[src/rtl/sfq_tx_pkg.sv]
// Shared types and default parameters for the SFQ pulse transmitter.
// The command struct describes one burst at the default field widths.
package sfq_tx_pkg;

    localparam int CNT_W_DEF      = 8;
    localparam int GAP_W_DEF      = 8;
    localparam int MIN_GAP_DEF    = 2;
    localparam int FIFO_DEPTH_DEF = 4;
    localparam int TIMEOUT_DEF    = 64;
    localparam int TOTAL_W        = 16;

    typedef enum logic [1:0] {
        IDLE,
        EMIT,
        WAIT,
        DRAIN
    } tx_state_t;

    typedef struct packed {
        logic [CNT_W_DEF-1:0] count;
        logic [GAP_W_DEF-1:0] gap;
    } cmd_t;

endpackage

[src/rtl/sfq_cmd_fifo.sv]
// Synchronous command queue with wrap-bit pointers; the head entry is read
// combinationally so the FSM can pop it the cycle after it was pushed.
module sfq_cmd_fifo #(
    parameter int WIDTH = 16,
    parameter int DEPTH = 4
) (
    input  logic             clk,
    input  logic             rst,
    input  logic             push,
    input  logic             pop,
    input  logic [WIDTH-1:0] din,
    output logic             full,
    output logic             empty,
    output logic [WIDTH-1:0] dout
);

    localparam int AW = $clog2(DEPTH);

    logic [WIDTH-1:0] mem_reg [DEPTH];
    logic [AW:0]      wr_ptr_reg;
    logic [AW:0]      rd_ptr_reg;
    logic             push_ok;
    logic             pop_ok;

    // Same index with differing wrap bits means the writer has lapped the reader.
    assign full    = (wr_ptr_reg[AW] != rd_ptr_reg[AW]) &&
                     (wr_ptr_reg[AW-1:0] == rd_ptr_reg[AW-1:0]);
    assign empty   = (wr_ptr_reg == rd_ptr_reg);
    assign push_ok = push && !full;
    assign pop_ok  = pop && !empty;
    assign dout    = mem_reg[rd_ptr_reg[AW-1:0]];

    always_ff @(posedge clk) begin
        if (rst) begin
            wr_ptr_reg <= '0;
            rd_ptr_reg <= '0;
        end else begin
            if (push_ok) begin
                wr_ptr_reg <= wr_ptr_reg + (AW+1)'(1);
            end
            if (pop_ok) begin
                rd_ptr_reg <= rd_ptr_reg + (AW+1)'(1);
            end
        end
    end

    always_ff @(posedge clk) begin
        if (push_ok) begin
            mem_reg[wr_ptr_reg[AW-1:0]] <= din;
        end
    end

endmodule

[src/rtl/sfq_pulse_tx.sv]
// Toggle-encoded SFQ pulse burst transmitter with queued commands, a minimum
// inter-pulse gap, and loopback pulse counting with mismatch detection.
module sfq_pulse_tx
    import sfq_tx_pkg::*;
#(
    parameter int CNT_W      = CNT_W_DEF,
    parameter int GAP_W      = GAP_W_DEF,
    parameter int MIN_GAP    = MIN_GAP_DEF,
    parameter int FIFO_DEPTH = FIFO_DEPTH_DEF,
    parameter int TIMEOUT    = TIMEOUT_DEF
) (
    input  logic               clk,
    input  logic               rst,
    input  logic               cmd_valid,
    output logic               cmd_ready,
    input  logic [CNT_W-1:0]   cmd_count,
    input  logic [GAP_W-1:0]   cmd_gap,
    output logic               out,
    input  logic               ret_in,
    output logic               busy,
    output logic               done,
    output logic [TOTAL_W-1:0] sent_total,
    output logic [TOTAL_W-1:0] ret_total,
    output logic               err_mismatch
);

    localparam int TW = $clog2(TIMEOUT) + 1;

    tx_state_t          state_reg, state_next;
    logic [CNT_W-1:0]   rem_reg, rem_next;
    logic [GAP_W-1:0]   gap_reg, gap_next;
    logic [GAP_W-1:0]   gcnt_reg, gcnt_next;
    logic [TW-1:0]      timer_reg, timer_next;
    logic               out_reg, out_next;
    logic               done_reg, done_next;
    logic               err_reg, err_next;
    logic [TOTAL_W-1:0] sent_reg, sent_next;
    logic [TOTAL_W-1:0] ret_total_reg;

    logic               ret_sync1_reg, ret_sync2_reg, ret_prev_reg;
    logic               ret_edge;

    logic               fifo_full, fifo_empty, fifo_pop;
    logic [CNT_W+GAP_W-1:0] fifo_dout;
    logic [CNT_W-1:0]   head_count;
    logic [GAP_W-1:0]   head_gap;
    logic [GAP_W-1:0]   eff_gap;

    sfq_cmd_fifo #(
        .WIDTH (CNT_W + GAP_W),
        .DEPTH (FIFO_DEPTH)
    ) u_fifo (
        .clk   (clk),
        .rst   (rst),
        .push  (cmd_valid),
        .pop   (fifo_pop),
        .din   ({cmd_count, cmd_gap}),
        .full  (fifo_full),
        .empty (fifo_empty),
        .dout  (fifo_dout)
    );

    assign head_count = fifo_dout[GAP_W +: CNT_W];
    assign head_gap   = fifo_dout[GAP_W-1:0];
    assign eff_gap    = (head_gap < GAP_W'(MIN_GAP)) ? GAP_W'(MIN_GAP) : head_gap;

    assign cmd_ready    = !fifo_full;
    assign out          = out_reg;
    assign done         = done_reg;
    assign err_mismatch = err_reg;
    assign sent_total   = sent_reg;
    assign ret_total    = ret_total_reg;
    assign busy         = (state_reg != IDLE) || !fifo_empty;

    // Loopback: two-flop synchronizer, then a delay flop for any-edge detection.
    assign ret_edge = ret_sync2_reg ^ ret_prev_reg;

    always_ff @(posedge clk) begin
        if (rst) begin
            ret_sync1_reg <= 1'b0;
            ret_sync2_reg <= 1'b0;
            ret_prev_reg  <= 1'b0;
            ret_total_reg <= '0;
        end else begin
            ret_sync1_reg <= ret_in;
            ret_sync2_reg <= ret_sync1_reg;
            ret_prev_reg  <= ret_sync2_reg;
            if (ret_edge) begin
                ret_total_reg <= ret_total_reg + TOTAL_W'(1);
            end
        end
    end

    always_comb begin
        state_next = state_reg;
        rem_next   = rem_reg;
        gap_next   = gap_reg;
        gcnt_next  = gcnt_reg;
        timer_next = timer_reg;
        out_next   = out_reg;
        sent_next  = sent_reg;
        done_next  = 1'b0;
        err_next   = err_reg;
        fifo_pop   = 1'b0;

        unique case (state_reg)
            IDLE: begin
                if (!fifo_empty) begin
                    fifo_pop = 1'b1;
                    if (head_count == '0) begin
                        done_next = 1'b1;
                    end else begin
                        rem_next   = head_count;
                        gap_next   = eff_gap;
                        state_next = EMIT;
                    end
                end
            end
            EMIT: begin
                out_next  = ~out_reg;
                sent_next = sent_reg + TOTAL_W'(1);
                rem_next  = rem_reg - CNT_W'(1);
                if (rem_reg == CNT_W'(1)) begin
                    timer_next = '0;
                    state_next = DRAIN;
                end else if (gap_reg == GAP_W'(1)) begin
                    state_next = EMIT;
                end else begin
                    // EMIT itself accounts for one cycle of the gap.
                    gcnt_next  = gap_reg - GAP_W'(1);
                    state_next = WAIT;
                end
            end
            WAIT: begin
                gcnt_next = gcnt_reg - GAP_W'(1);
                if (gcnt_reg <= GAP_W'(1)) begin
                    state_next = EMIT;
                end
            end
            DRAIN: begin
                timer_next = timer_reg + TW'(1);
                if (ret_total_reg == sent_reg) begin
                    done_next  = 1'b1;
                    state_next = IDLE;
                end else if (timer_reg == TW'(TIMEOUT - 1)) begin
                    err_next   = 1'b1;
                    done_next  = 1'b1;
                    state_next = IDLE;
                end
            end
            default: state_next = IDLE;
        endcase
    end

    always_ff @(posedge clk) begin
        if (rst) begin
            state_reg <= IDLE;
            rem_reg   <= '0;
            gap_reg   <= '0;
            gcnt_reg  <= '0;
            timer_reg <= '0;
            out_reg   <= 1'b0;
            done_reg  <= 1'b0;
            err_reg   <= 1'b0;
            sent_reg  <= '0;
        end else begin
            state_reg <= state_next;
            rem_reg   <= rem_next;
            gap_reg   <= gap_next;
            gcnt_reg  <= gcnt_next;
            timer_reg <= timer_next;
            out_reg   <= out_next;
            done_reg  <= done_next;
            err_reg   <= err_next;
            sent_reg  <= sent_next;
        end
    end

endmodule

[config.mk]
export PLATFORM = ihp-sg13g2
export DESIGN_NAME = sfq_pulse_tx
export DESIGN_NICKNAME = d
export VERILOG_FILES = /design/src/rtl/sfq_tx_pkg.sv /design/src/rtl/sfq_cmd_fifo.sv /design/src/rtl/sfq_pulse_tx.sv
export SDC_FILE = /design/constraint.sdc
export NUM_CORES = 1
export LEC_CHECK = 0
export ABC_CLOCK_PERIOD_IN_PS = 2300
export BUFFER_PORTS_ARGS = -buffer_cell sg13g2_buf_4
export CAP_MARGIN = 20
export CORE_ASPECT_RATIO = 0.5
export CORE_MARGIN = 30
export CORE_UTILIZATION = 25
export DETAILED_ROUTE_END_ITERATION = 16
export GPL_ROUTABILITY_DRIVEN = 1
export SLEW_MARGIN = 20
export SYNTH_ARGS = -nofsm -noshare
export SYNTH_HDL_FRONTEND = slang
export SYNTH_HIERARCHICAL = 1
export SYNTH_SLANG_ARGS = --single-unit
[constraint.sdc]
create_clock -name clk -period 2.3 [get_ports clk]
set_input_delay 0.345 -clock clk [delete_from_list [all_inputs] [get_ports clk]]
set_output_delay 0.345 -clock clk [all_outputs]
set_load 0.03 [all_outputs]
**Word-level counts from Yosys, hierarchy flattened**

Memories as Yosys holds them, arrays and structs flattened. A register that Yosys moved wholly into a read port is not among the register bits.
Cells that the tools add are included.

- Register bits after elaboration: 77
- RAM bits: 64
- Bits of input ports: 20
- Output and inout bits: 37
- Logic and storage cells: 94
- Memories: 1

- Add/sub/neg operators: 8
- Magnitude comparators: 2
- Equality and inequality tests: 17
- Muxes and demuxes: 28
- Bitwise logic cells: 5
- Reductions and logical operators: 18

Memories:

| name | depth | bits a word | rd ports | clocked after memory_dff | wr ports | RTL line | source |
|---|---|---|---|---|---|---|---|
| u_fifo.mem_reg | 4 | 16 | 1 | 1 | 1 | sfq_cmd_fifo.sv:19 | `logic [WIDTH-1:0] mem_reg [DEPTH];` |

Operators by type and width:

| cell | number |
|---|---|
| 8-bit 2-to-1 mux | 5 |
| 16-bit by 1-bit adder with 16-bit output (second input constant) | 2 |
| 8-bit one-hot mux with 2 select lines | 2 |
| 8-bit by 1-bit subtractor with 8-bit output (second input constant) | 3 |
| 2-bit 2-to-1 mux | 9 |
| 16-bit equality test | 1 |
| 8-bit by 1-bit equality test with 1-bit output (second input constant) | 2 |
| 7-bit one-hot mux with 2 select lines | 1 |
| 2-bit inequality test (second input constant) | 6 |
| 3-bit AND reduction | 4 |
| 8-bit by 1-bit less-or-equal comparator with 1-bit output (second input constant) | 1 |
| 8-bit zero test | 1 |
| 8-bit by 2-bit < comparator with 1-bit output (second input constant) | 1 |
| 1-bit 2-to-1 mux | 8 |
| 2-bit one-hot mux with 4 select lines | 1 |
| 2-bit nonzero test | 4 |
| 7-bit by 1-bit adder with 7-bit output (second input constant) | 1 |
| 7-bit by 6-bit equality test with 1-bit output (second input constant) | 1 |
| 7-bit 2-to-1 mux | 1 |
| 3-bit by 1-bit adder with 3-bit output (second input constant) | 2 |
| 2-bit equality test (second input constant) | 2 |
| 1-bit inverter | 4 |
| 4-bit AND reduction | 1 |
| 3-bit equality test | 1 |
| 11 further kinds | 14 |

**Longest topological paths before layout**

Gate-level depths: netlist (run 1).

- Depth after elaboration: 6
- Depth in mapped cells: 9
- Gate-level depth less buffers: 7

**Hierarchy**

The synthesis (run 1) kept the hierarchy.

By module, submodules not included:

| module | instances | cells each | area an instance (um^2) | sequential area each (um^2) |
|---|---|---|---|---|
| sfq_pulse_tx | 1 | 446 | 7212.1 | 3478.2 |
| sfq_cmd_fifo | 1 | 196 | 5820.6 | 3527.2 |

**Worst setup path after synthesis (run 1)**

No wires, ideal clock.

- Kind: flip-flop to flip-flop
- Start: reg with a tool-made name
- End: reg rem_reg[4]
- Library setup time: 126 ps
- Arrival time: 1722 ps
- Data required time: 2174 ps
- Path slack: 452 ps
- Cell stages (with the launch flop): 10
- Path buffers: 3
- Period minus slack after synthesis: 1848 ps
- Cell sequence: dfrbpq_1 buf_1 buf_2 mux4_1 nor4_1 a21oi_1 o21ai_1 buf_2 o21ai_1 a21oi_1

RTL lines:

| element | RTL line | source |
|---|---|---|
| end signal: assignment | sfq_pulse_tx.sv:168 | `rem_reg <= rem_next;` |
| end: declaration | sfq_pulse_tx.sv:30 | `logic [CNT_W-1:0] rem_reg, rem_next;` |

==> results.yml, run 1 <==
finish:
  largest_register_ffs: 64
  seqCellArea_um2: 7005
  post_route_cells_drive_above_1_share_pct: 13.13
  diodes: 0
  design_area_um2: 17050
  fin_cells: 899
  utilization_pct: 33.30
  nNetsFinal: 906
  area_growth_syn_to_layout_pct: 30.85
  fillers: 3217
  multi_input_area_um2: 5518
timing:
  slew_headroom_pct: 82.54
  skew_ns: 0.009501
  setup_ws_ns: 0.3468
  setup_tns_ns: 0
  period_needed_ns: 1.953
  finalHoldViolCount: 0
  rsz0062_at_grt: "no"
  worstMarginPinSlew_ns: 0.4379
  setup_viol: 0
  period_share_pct: 84.92
  fmax_mhz: 512.0
  drv_fanout: 1
  drv_slew: 0
  hold_slack_ns: 0.2222
floorplanning:
  nWellTaps: 0
  start_util_pct: 25.45
  io-pin-count: 57
  fp.dieW_um: 382.9
  fp-row-count: 42
  core-area_um2: 51210
  dieArea_um2: 84790
  fp.dieH_um: 221.5
yosys:
  synth-main-ff-cell: "dfrbpq_1"
  ys_ff_latch: 143
  yosys-top-cells-area: "dfrbpq_1 (54%), mux2_1 (9.5%), xor2_1 (4.8%)"
  synth_most_common_cell: "dfrbpq_1"
  syn-mean-instance-area_um2: 20.30
  syn-instance-count: 642
  netlist_area_um2: 13030
  synth-seq-area-share_pct: 53.75
  synth.top_cell.area_share_pct: 53.75
  synth_cell_types: 34
  synth_top_area_cell: "dfrbpq_1"
  yosysWarnings: 4
  synthTopCellsByCount: "dfrbpq_1 (143), mux2_1 (68), nor2_1 (49)"
clocking:
  ctsResizeCount: 0
  ctsHoldBuffers: 0
  tritoncts: "done"
  clockBufferDepth: 3
  insertion_delay_ns: 0.29
  cts_sinks: 143
  cts_buffers: 49
  postCtsSetupBuffers: 0
  clkSlewWorstSetupHoldPaths_ns: 0.02
  htree_levels: 5
  clock-root-buffer: "buf_16"
critical_path:
  criticalPathCategory: "flip-flop to flip-flop"
  start_kind: "flip-flop"
  crit_fanout: 8
  reg2reg_to: "rem_reg[4]"
  reg2reg_depth: 8
  end_kind: "flip-flop"
  rrSetupSlack_ns: 0.35
  required_ns: 2.45
  cp.arrival_ns: 2.10
placement:
  routabilityCongestion: 0.4605
  place_area_um2: 14750
  dpl.hpwl_um: 17560
  dp_slack_ns: 0.4218
  port_buffers: 56
  place_inst: 835
grt:
  gr-total-overflow: 0
  grt_antenna_before_repair: 0
  grt_usage_pct: 3.658
  grt_pass1_vias: 5393
  grt_max_degree: 17
  grt_pass1_wl_um: 36850
drt:
  vias: 5162
  drc_errors: 0
  via_per_inst: 5.742
  drt-total-wl_um: 23740
  drt_first_pass_iters: 4
  drt_iter0_markers: 248
  antenna_left: 0
  wl_per_cell_um: 26.41
run_status:
  status: "finished with violations"
  violations: "fanout limit"
pwr:
  p_leak_nw: 2260
  pwr_density_cell_nw_per_um2: 585.8
  power_mw: 9.990
  ir_drop_v: 0.005854
worst_hold_path:
  min_to: "ret_sync1_reg"
  hp-start: "ret_in"
  hold_path_class: "input port to flip-flop"
  min_path_cells: 2
job:
  maxCapViolCount: 0
==> report_power, final <==
| group | switching (mW) | total (mW) | internal [mW] |
|---|---|---|---|
| clock | 1.09 | 4.20 | 3.10 |
| sequential | 0.265 | 4.34 | 4.07 |
| combinational | 0.732 | 1.46 | 0.726 |
==> cell usage in the layout, fill, tap and decap left out <==
cell type and n:
dfrbpq_1 143, nand2b_1 9, buf_2 1, nand4_1 12
buf_4 56, a21o_1 9, mux2_1 68, a22oi_1 5
or3_1 13, or2_1 4, buf_1 34, inv_1 37
nand3_1 17, a221oi_1 2, mux2_2 2, nor2_1 49
nor3_1 16, nor4_1 14, xor2_1 43, nor3_2 3
nor4_2 5, nand2_1 34, xnor2_1 15, nand3b_1 2
buf_16 49, a21oi_1 46, or3_2 2, or4_1 3
nor2b_1 7, and2_1 9, mux4_1 16, and4_1 5
tiehi 143, o21ai_1 26
==> worst max-delay path by stage <==
| stage | startpoint | to | slack (ns) |
|---|---|---|---|
| after floorplan | flip-flop | rem_reg[4] | 0.45 |
| after global placement | flip-flop | rem_reg[1] | 0.50 |
| after detailed placement | flip-flop | rem_reg[4] | 0.42 |
| after CTS | flip-flop | rem_reg[1] | 0.39 |
| after global routing | flip-flop | rem_reg[1] | 0.24 |
| final | flip-flop | rem_reg[4] | 0.35 |
==> area by class of cell <==
class,count,share of cell area (%)
Timing Repair Buffer,91,6.267
Sequential cell,143,41.08
Clock inverter,15,0.4788
Inverter,22,0.7022
Tie cell,143,6.086
Multi-Input combinational cell,436,32.35
Clock buffer,49,13.03
==> cells by family (layout without fill, tap and decap cells) <==
logic type,count (synthesis),after routing,synth area share (%)
AOI/OAI and AO/OA,88,88,6.528
xor gates and xnor gates,58,58,6.460
buffers and inverters,61,177,3.801
DFF,143,143,53.75
muxes,86,86,14.45
other,2,143,0.1114
and+or+nand+nor,204,204,14.90
==> metal layers <==
metal	track usage (%)	wire (µm)	vias to the layer above
Metal5	0	9	-
Metal4	0.05054	547	4
Metal3	5.262	9141	95
Metal2	9.860	14040	2308
Metal1	-	-	2755
==> worst max-delay path, stage by stage (launching register included) <==
cell and delay [ns]:
dfrbpq_1 0.20, buf_2 0.20, mux4_1 0.30, nor4_1 0.32, a21oi_1 0.22, o21ai_1 0.21, buf_1 0.19, o21ai_1 0.10
a21oi_1 0.08
No activity file was read; power rests on OpenSTA's default activity.
==> run 2, diff against run 1 <==
ABC_CLOCK_PERIOD_IN_PS = 1800   (was 2300)
clock period = 1.8 ns   (was 2.3 ns; I/O delays follow)
==> results.yml, run 2 (synthesis results as in run 1) <==
critical_path:
  crit_fanout: 7
  cpPeakStageDelay_ns: 0.30
  end_kind: "flip-flop"
  cp_top_family: "compound AO/OA/AOI/OAI gates"
  cp.arrival_ns: 1.80
  cpMostUsedCell: "o21ai_1"
  criticalPathCategory: "flip-flop to flip-flop"
  slowest_stage: "mux4_1"
  required_ns: 1.95
  crit_chain: "buf_2, mux4_1, nor4_2, a21oi_2, o21ai_1, buf_1, o21ai_1, a21oi_1"
  cp_num_buf_inv: 2
  start_kind: "flip-flop"
clocking:
  htree_levels: 5
  tritoncts: "done"
  cts_buffers: 49
  cts_sinks: 143
  clkSlewWorstSetupHoldPaths_ns: 0.02
  insertion_delay_ns: 0.29
  clockBufferDepth: 3
  clock-root-buffer: "buf_16"
grt:
  grt_max_degree: 17
  grt_usage_pct: 3.594
  grt_antenna_before_repair: 0
  grt_pass1_vias: 5540
  gr-total-overflow: 0
  grt_pass1_wl_um: 36630
finish:
  fillers: 3200
  post_route_cells_drive_above_1_share_pct: 14.41
  seqCellArea_um2: 7005
  diodes: 0
  nNetsFinal: 916
  utilization_pct: 33.58
  largest_register_ffs: 64
  area_growth_syn_to_layout_pct: 31.95
  layout_common_cells: "dfrbpq_1 (143), tiehi (143), mux2_1 (68)"
  multi_input_area_um2: 5545
worst_hold_path:
  hold_path_class: "input port to flip-flop"
pwr:
  pwr_density_cell_nw_per_um2: 742.4
  ir_drop_v: 0.01537
  p_leak_nw: 2256
timing:
  setup_tns_ns: 0
  period_share_pct: 91.76
  slew_headroom_pct: 85.19
  worstMarginPinSlew_ns: 0.3712
  fmax_mhz: 605.4
  drv_slew: 0
  setup_viol: 0
  hold_slack_ns: 0.1415
  period_needed_ns: 1.652
  rsz0062_at_grt: "no"
  drv_fanout: 1
  skew_ns: 0.008575
  finalHoldViolCount: 0
placement:
  routabilityCongestion: 0.4585
  dpl.hpwl_um: 17290
  port_buffers: 56
job:
  maxCapViolCount: 0
drt:
  drc_errors: 0
  wl_per_cell_um: 25.33
  drt_iter0_markers: 216
  wl_metal3_um: 9129
  antenna_left: 0
  wl_metal2_um: 13690
  metal4_length_um: 210
  drt_first_pass_iters: 4
  vias: 5112
  drt-total-wl_um: 23030
  via_per_inst: 5.624
floorplanning:
  nWellTaps: 0
  fp.dieW_um: 382.9
  start_util_pct: 25.45
  fp-row-count: 42
  io-pin-count: 57
  dieArea_um2: 84790
  core-area_um2: 51210
  fp.dieH_um: 221.5
run_status:
  status: "finished with violations"
  violations: "fanout limit"
run 2: cell types whose count changed in the layout (fill, tap and decap cells not counted):
cell | before | now
nor4_2 | 5 | 7
buf_4 | 56 | 58
a21oi_1 | 46 | 45
buf_2 | 1 | 8
nor4_1 | 14 | 12
buf_8 | 0 | 1
a21oi_2 | 0 | 1
run 2: through the flow:
step	power (mW)	cell area, µm²	cells	setup WS (ns)
global route	13.21	17200	909	0.01192
global placement	7.374	14870	845	0.1771
floorplan	6.964	14060	783	0.006751
finish	12.77	17200	909	0.1483
detailed placement	7.413	14870	845	0.05486
CTS	12.80	17170	909	0.02888
run 2: path summary, 6_finish.rpt:
kind | cells past startpoint | startpoint | endpoint | slack [ns]
hold reg to reg | 1 | ret_sync1_reg | ret_sync2_reg | 0.26
setup / recovery | 8 | flip-flop | rem_reg[4] | 0.15
hold / removal | 2 | ret_in | ret_sync1_reg | 0.14
setup reg to reg | 8 | flip-flop | rem_reg[4] | 0.15
run 2: timing repair:
item / in CTS / in global routing
hold buffers: 0 / 0
setup endpoints to repair: 0 / 4
setup buffers: 0 / 0
gates resized for setup: 0 / 3
run 2: layer usage:
| metal | up-vias | GRT usage, % | share of wire (%) |
|---|---|---|---|
| Metal5 | - | 0 | 0 |
| Metal4 | 0 | 0 | 0.91 |
| Metal1 | 2778 | - | - |
| Metal3 | 52 | 5.305 | 40 |
| Metal2 | 2282 | 9.566 | 59 |
run 2: area by class of cell:
| class | instances | share of cell area (%) |
|---|---|---|
| clock inverter | 15 | 0.4748 |
| tie | 143 | 6.035 |
| clock buffer | 49 | 12.92 |
| multi-input combinational | 436 | 32.24 |
| inverter | 22 | 0.6963 |
| timing repair buffer | 101 | 6.890 |
| sequential | 143 | 40.74 |
run 2: worst reg2reg max path: stages, from the launching register on:
cell	delay, ns
dfrbpq_1	0.17
buf_2	0.18
mux4_1	0.30
nor4_2	0.19
a21oi_2	0.13
o21ai_1	0.19
buf_1	0.19
o21ai_1	0.09
a21oi_1	0.09
run 2: power by group:
group          internal, mW  switching (mW)  total (mW)
Combinational         0.942           0.941        1.88
Sequential             5.20           0.341        5.54
Clock                  3.96            1.38        5.34
==> run 3, diff against run 2 <==
ABC_CLOCK_PERIOD_IN_PS = 1500   (was 1800)
CTS_BUF_LIST = sg13g2_buf_4   (was not set)
clock period = 1.5 ns   (was 1.8 ns; I/O delays follow)
==> results.yml, run 3 (synthesis results as in run 1) <==
run_status:
  status: "finished with violations"
  violations: "fanout limit"
timing:
  fmax_mhz: 695.1
  setup_viol: 0
  skew_ns: 0.01358
  finalHoldViolCount: 0
  setup_tns_ns: 0
  slew_headroom_pct: 85.93
  drv_slew: 0
  drv_fanout: 1
  worstMarginPinSlew_ns: 0.3527
  hold_slack_ns: 0.04865
  period_share_pct: 95.91
  setup_ws_ns: 0.06140
  rsz0062_at_grt: "yes"
  period_needed_ns: 1.439
floorplanning:
  fp.dieH_um: 221.5
  nWellTaps: 0
  dieArea_um2: 84790
  fp-row-count: 42
  start_util_pct: 25.45
  fp.dieW_um: 382.9
  io-pin-count: 57
  core-area_um2: 51210
drt:
  drc_errors: 0
  drt-total-wl_um: 23680
  vias: 5262
  drt_first_pass_iters: 4
  drt_iter0_markers: 238
  antenna_left: 0
  via_per_inst: 5.481
  wl_per_cell_um: 24.67
pwr:
  ir_drop_v: 0.01933
  pwr_density_cell_nw_per_um2: 693.1
  p_leak_nw: 2268
placement:
  dpl.hpwl_um: 17960
  place_inst: 872
  port_buffers: 56
  dp_slack_ns: -0.002167
  place_area_um2: 15090
  routabilityCongestion: 0.4531
critical_path:
  crit_chain: "buf_8, mux4_1, nor4_2, buf_1, a21oi_1, buf_4, buf_1, nand2_1, a21oi_1"
  cp_num_buf_inv: 4
  cp.arrival_ns: 1.69
  rrSetupSlack_ns: 0.06
  crit_fanout: 6
  end_kind: "flip-flop"
  slowest_stage: "mux4_1"
  start_kind: "flip-flop"
  required_ns: 1.75
  cp_top_family: "buffers and inverters"
  cpPeakStageDelay_ns: 0.24
  criticalPathCategory: "flip-flop to flip-flop"
grt:
  grt_pass1_wl_um: 36560
  grt_antenna_before_repair: 0
  grt_usage_pct: 3.601
  grt_max_degree: 17
  grt_pass1_vias: 5504
  gr-total-overflow: 0
finish:
  layout_common_cells: "tiehi (143), dfrbpq_1 (139), buf_4 (107)"
  area_growth_syn_to_layout_pct: 24.85
  diodes: 0
  fillers: 3316
  fin_cells: 960
  design_area_um2: 16270
  nNetsFinal: 967
  largest_register_ffs: 64
  post_route_cells_drive_above_1_share_pct: 15.52
  final_common_cell: "tiehi"
clocking:
  clockBufferDepth: 3
  htree_levels: 5
  clock-root-buffer: "buf_4"
  clkSlewWorstSetupHoldPaths_ns: 0.04
  tritoncts: "done"
  cts_sinks: 143
  cts_buffers: 49
  insertion_delay_ns: 0.38
job:
  maxCapViolCount: 0
worst_hold_path:
  hold_path_class: "input port to flip-flop"
## run 3: changes by cell type in the layout (fill, tap and decap cells not counted), sizes merged
| cell | delta |
|---|---|
| dlygate4sd3 | +13 |
| buf | +38 |
## run 3: final timing paths
| check | from | end | cells past startpoint |
|---|---|---|---|
| setup / recovery | flip-flop | gap_reg[3] | 9 |
| setup reg to reg | flip-flop | gap_reg[3] | 9 |
| hold reg to reg | ret_sync1_reg | ret_sync2_reg | 1 |
| hold / removal | cmd_gap[3] | u_fifo/mem_reg[1][3] | 2 |
## run 3: layout make-up
type | instances | area (µm²) | share of cell area (%)
Sequential cell | 143 | 7013 | 43.10
Inverter | 22 | 119.8 | 0.7359
Multi-Input combinational cell | 436 | 5558 | 34.15
Clock inverter | 15 | 81.65 | 0.5018
Tie cell | 143 | 1038 | 6.378
Timing Repair Buffer | 152 | 1751 | 10.76
Clock buffer | 49 | 711.2 | 4.371
## run 3: repair_timing
item | in CTS | in global routing
pin swaps | 1 | 9
hold buffers | 1 | 12
setup endpoints to repair | 5 | 33
setup buffers | 1 | 10
endpoints found under the hold margin | 1 | 17
gates resized for setup | 4 | 12
## run 3: per-layer routing
layer / global-route usage (%) / part of all wire, % / wire length (µm)
Metal4: 0.02021 / 1.6 / 369
Metal2: 9.996 / 62 / 14640
Metal3: 4.979 / 37 / 8644
Metal5: 0 / 0.10 / 24
## run 3: where the power goes
group          switching (mW)  internal [mW]  total, mW
Clock                    1.04           1.22       2.26
Combinational            1.18           1.25       2.43
Sequential              0.371           6.22       6.59
Total                    2.59           8.69       11.3
## run 3: stage by stage
stage	power, mW	utilization (%)
after global routing	11.84	31.77
after detailed placement	8.997	29.46
after global placement	8.940	29.46
final	11.28	31.77
after CTS	11.28	31.13
after floorplan	8.370	-
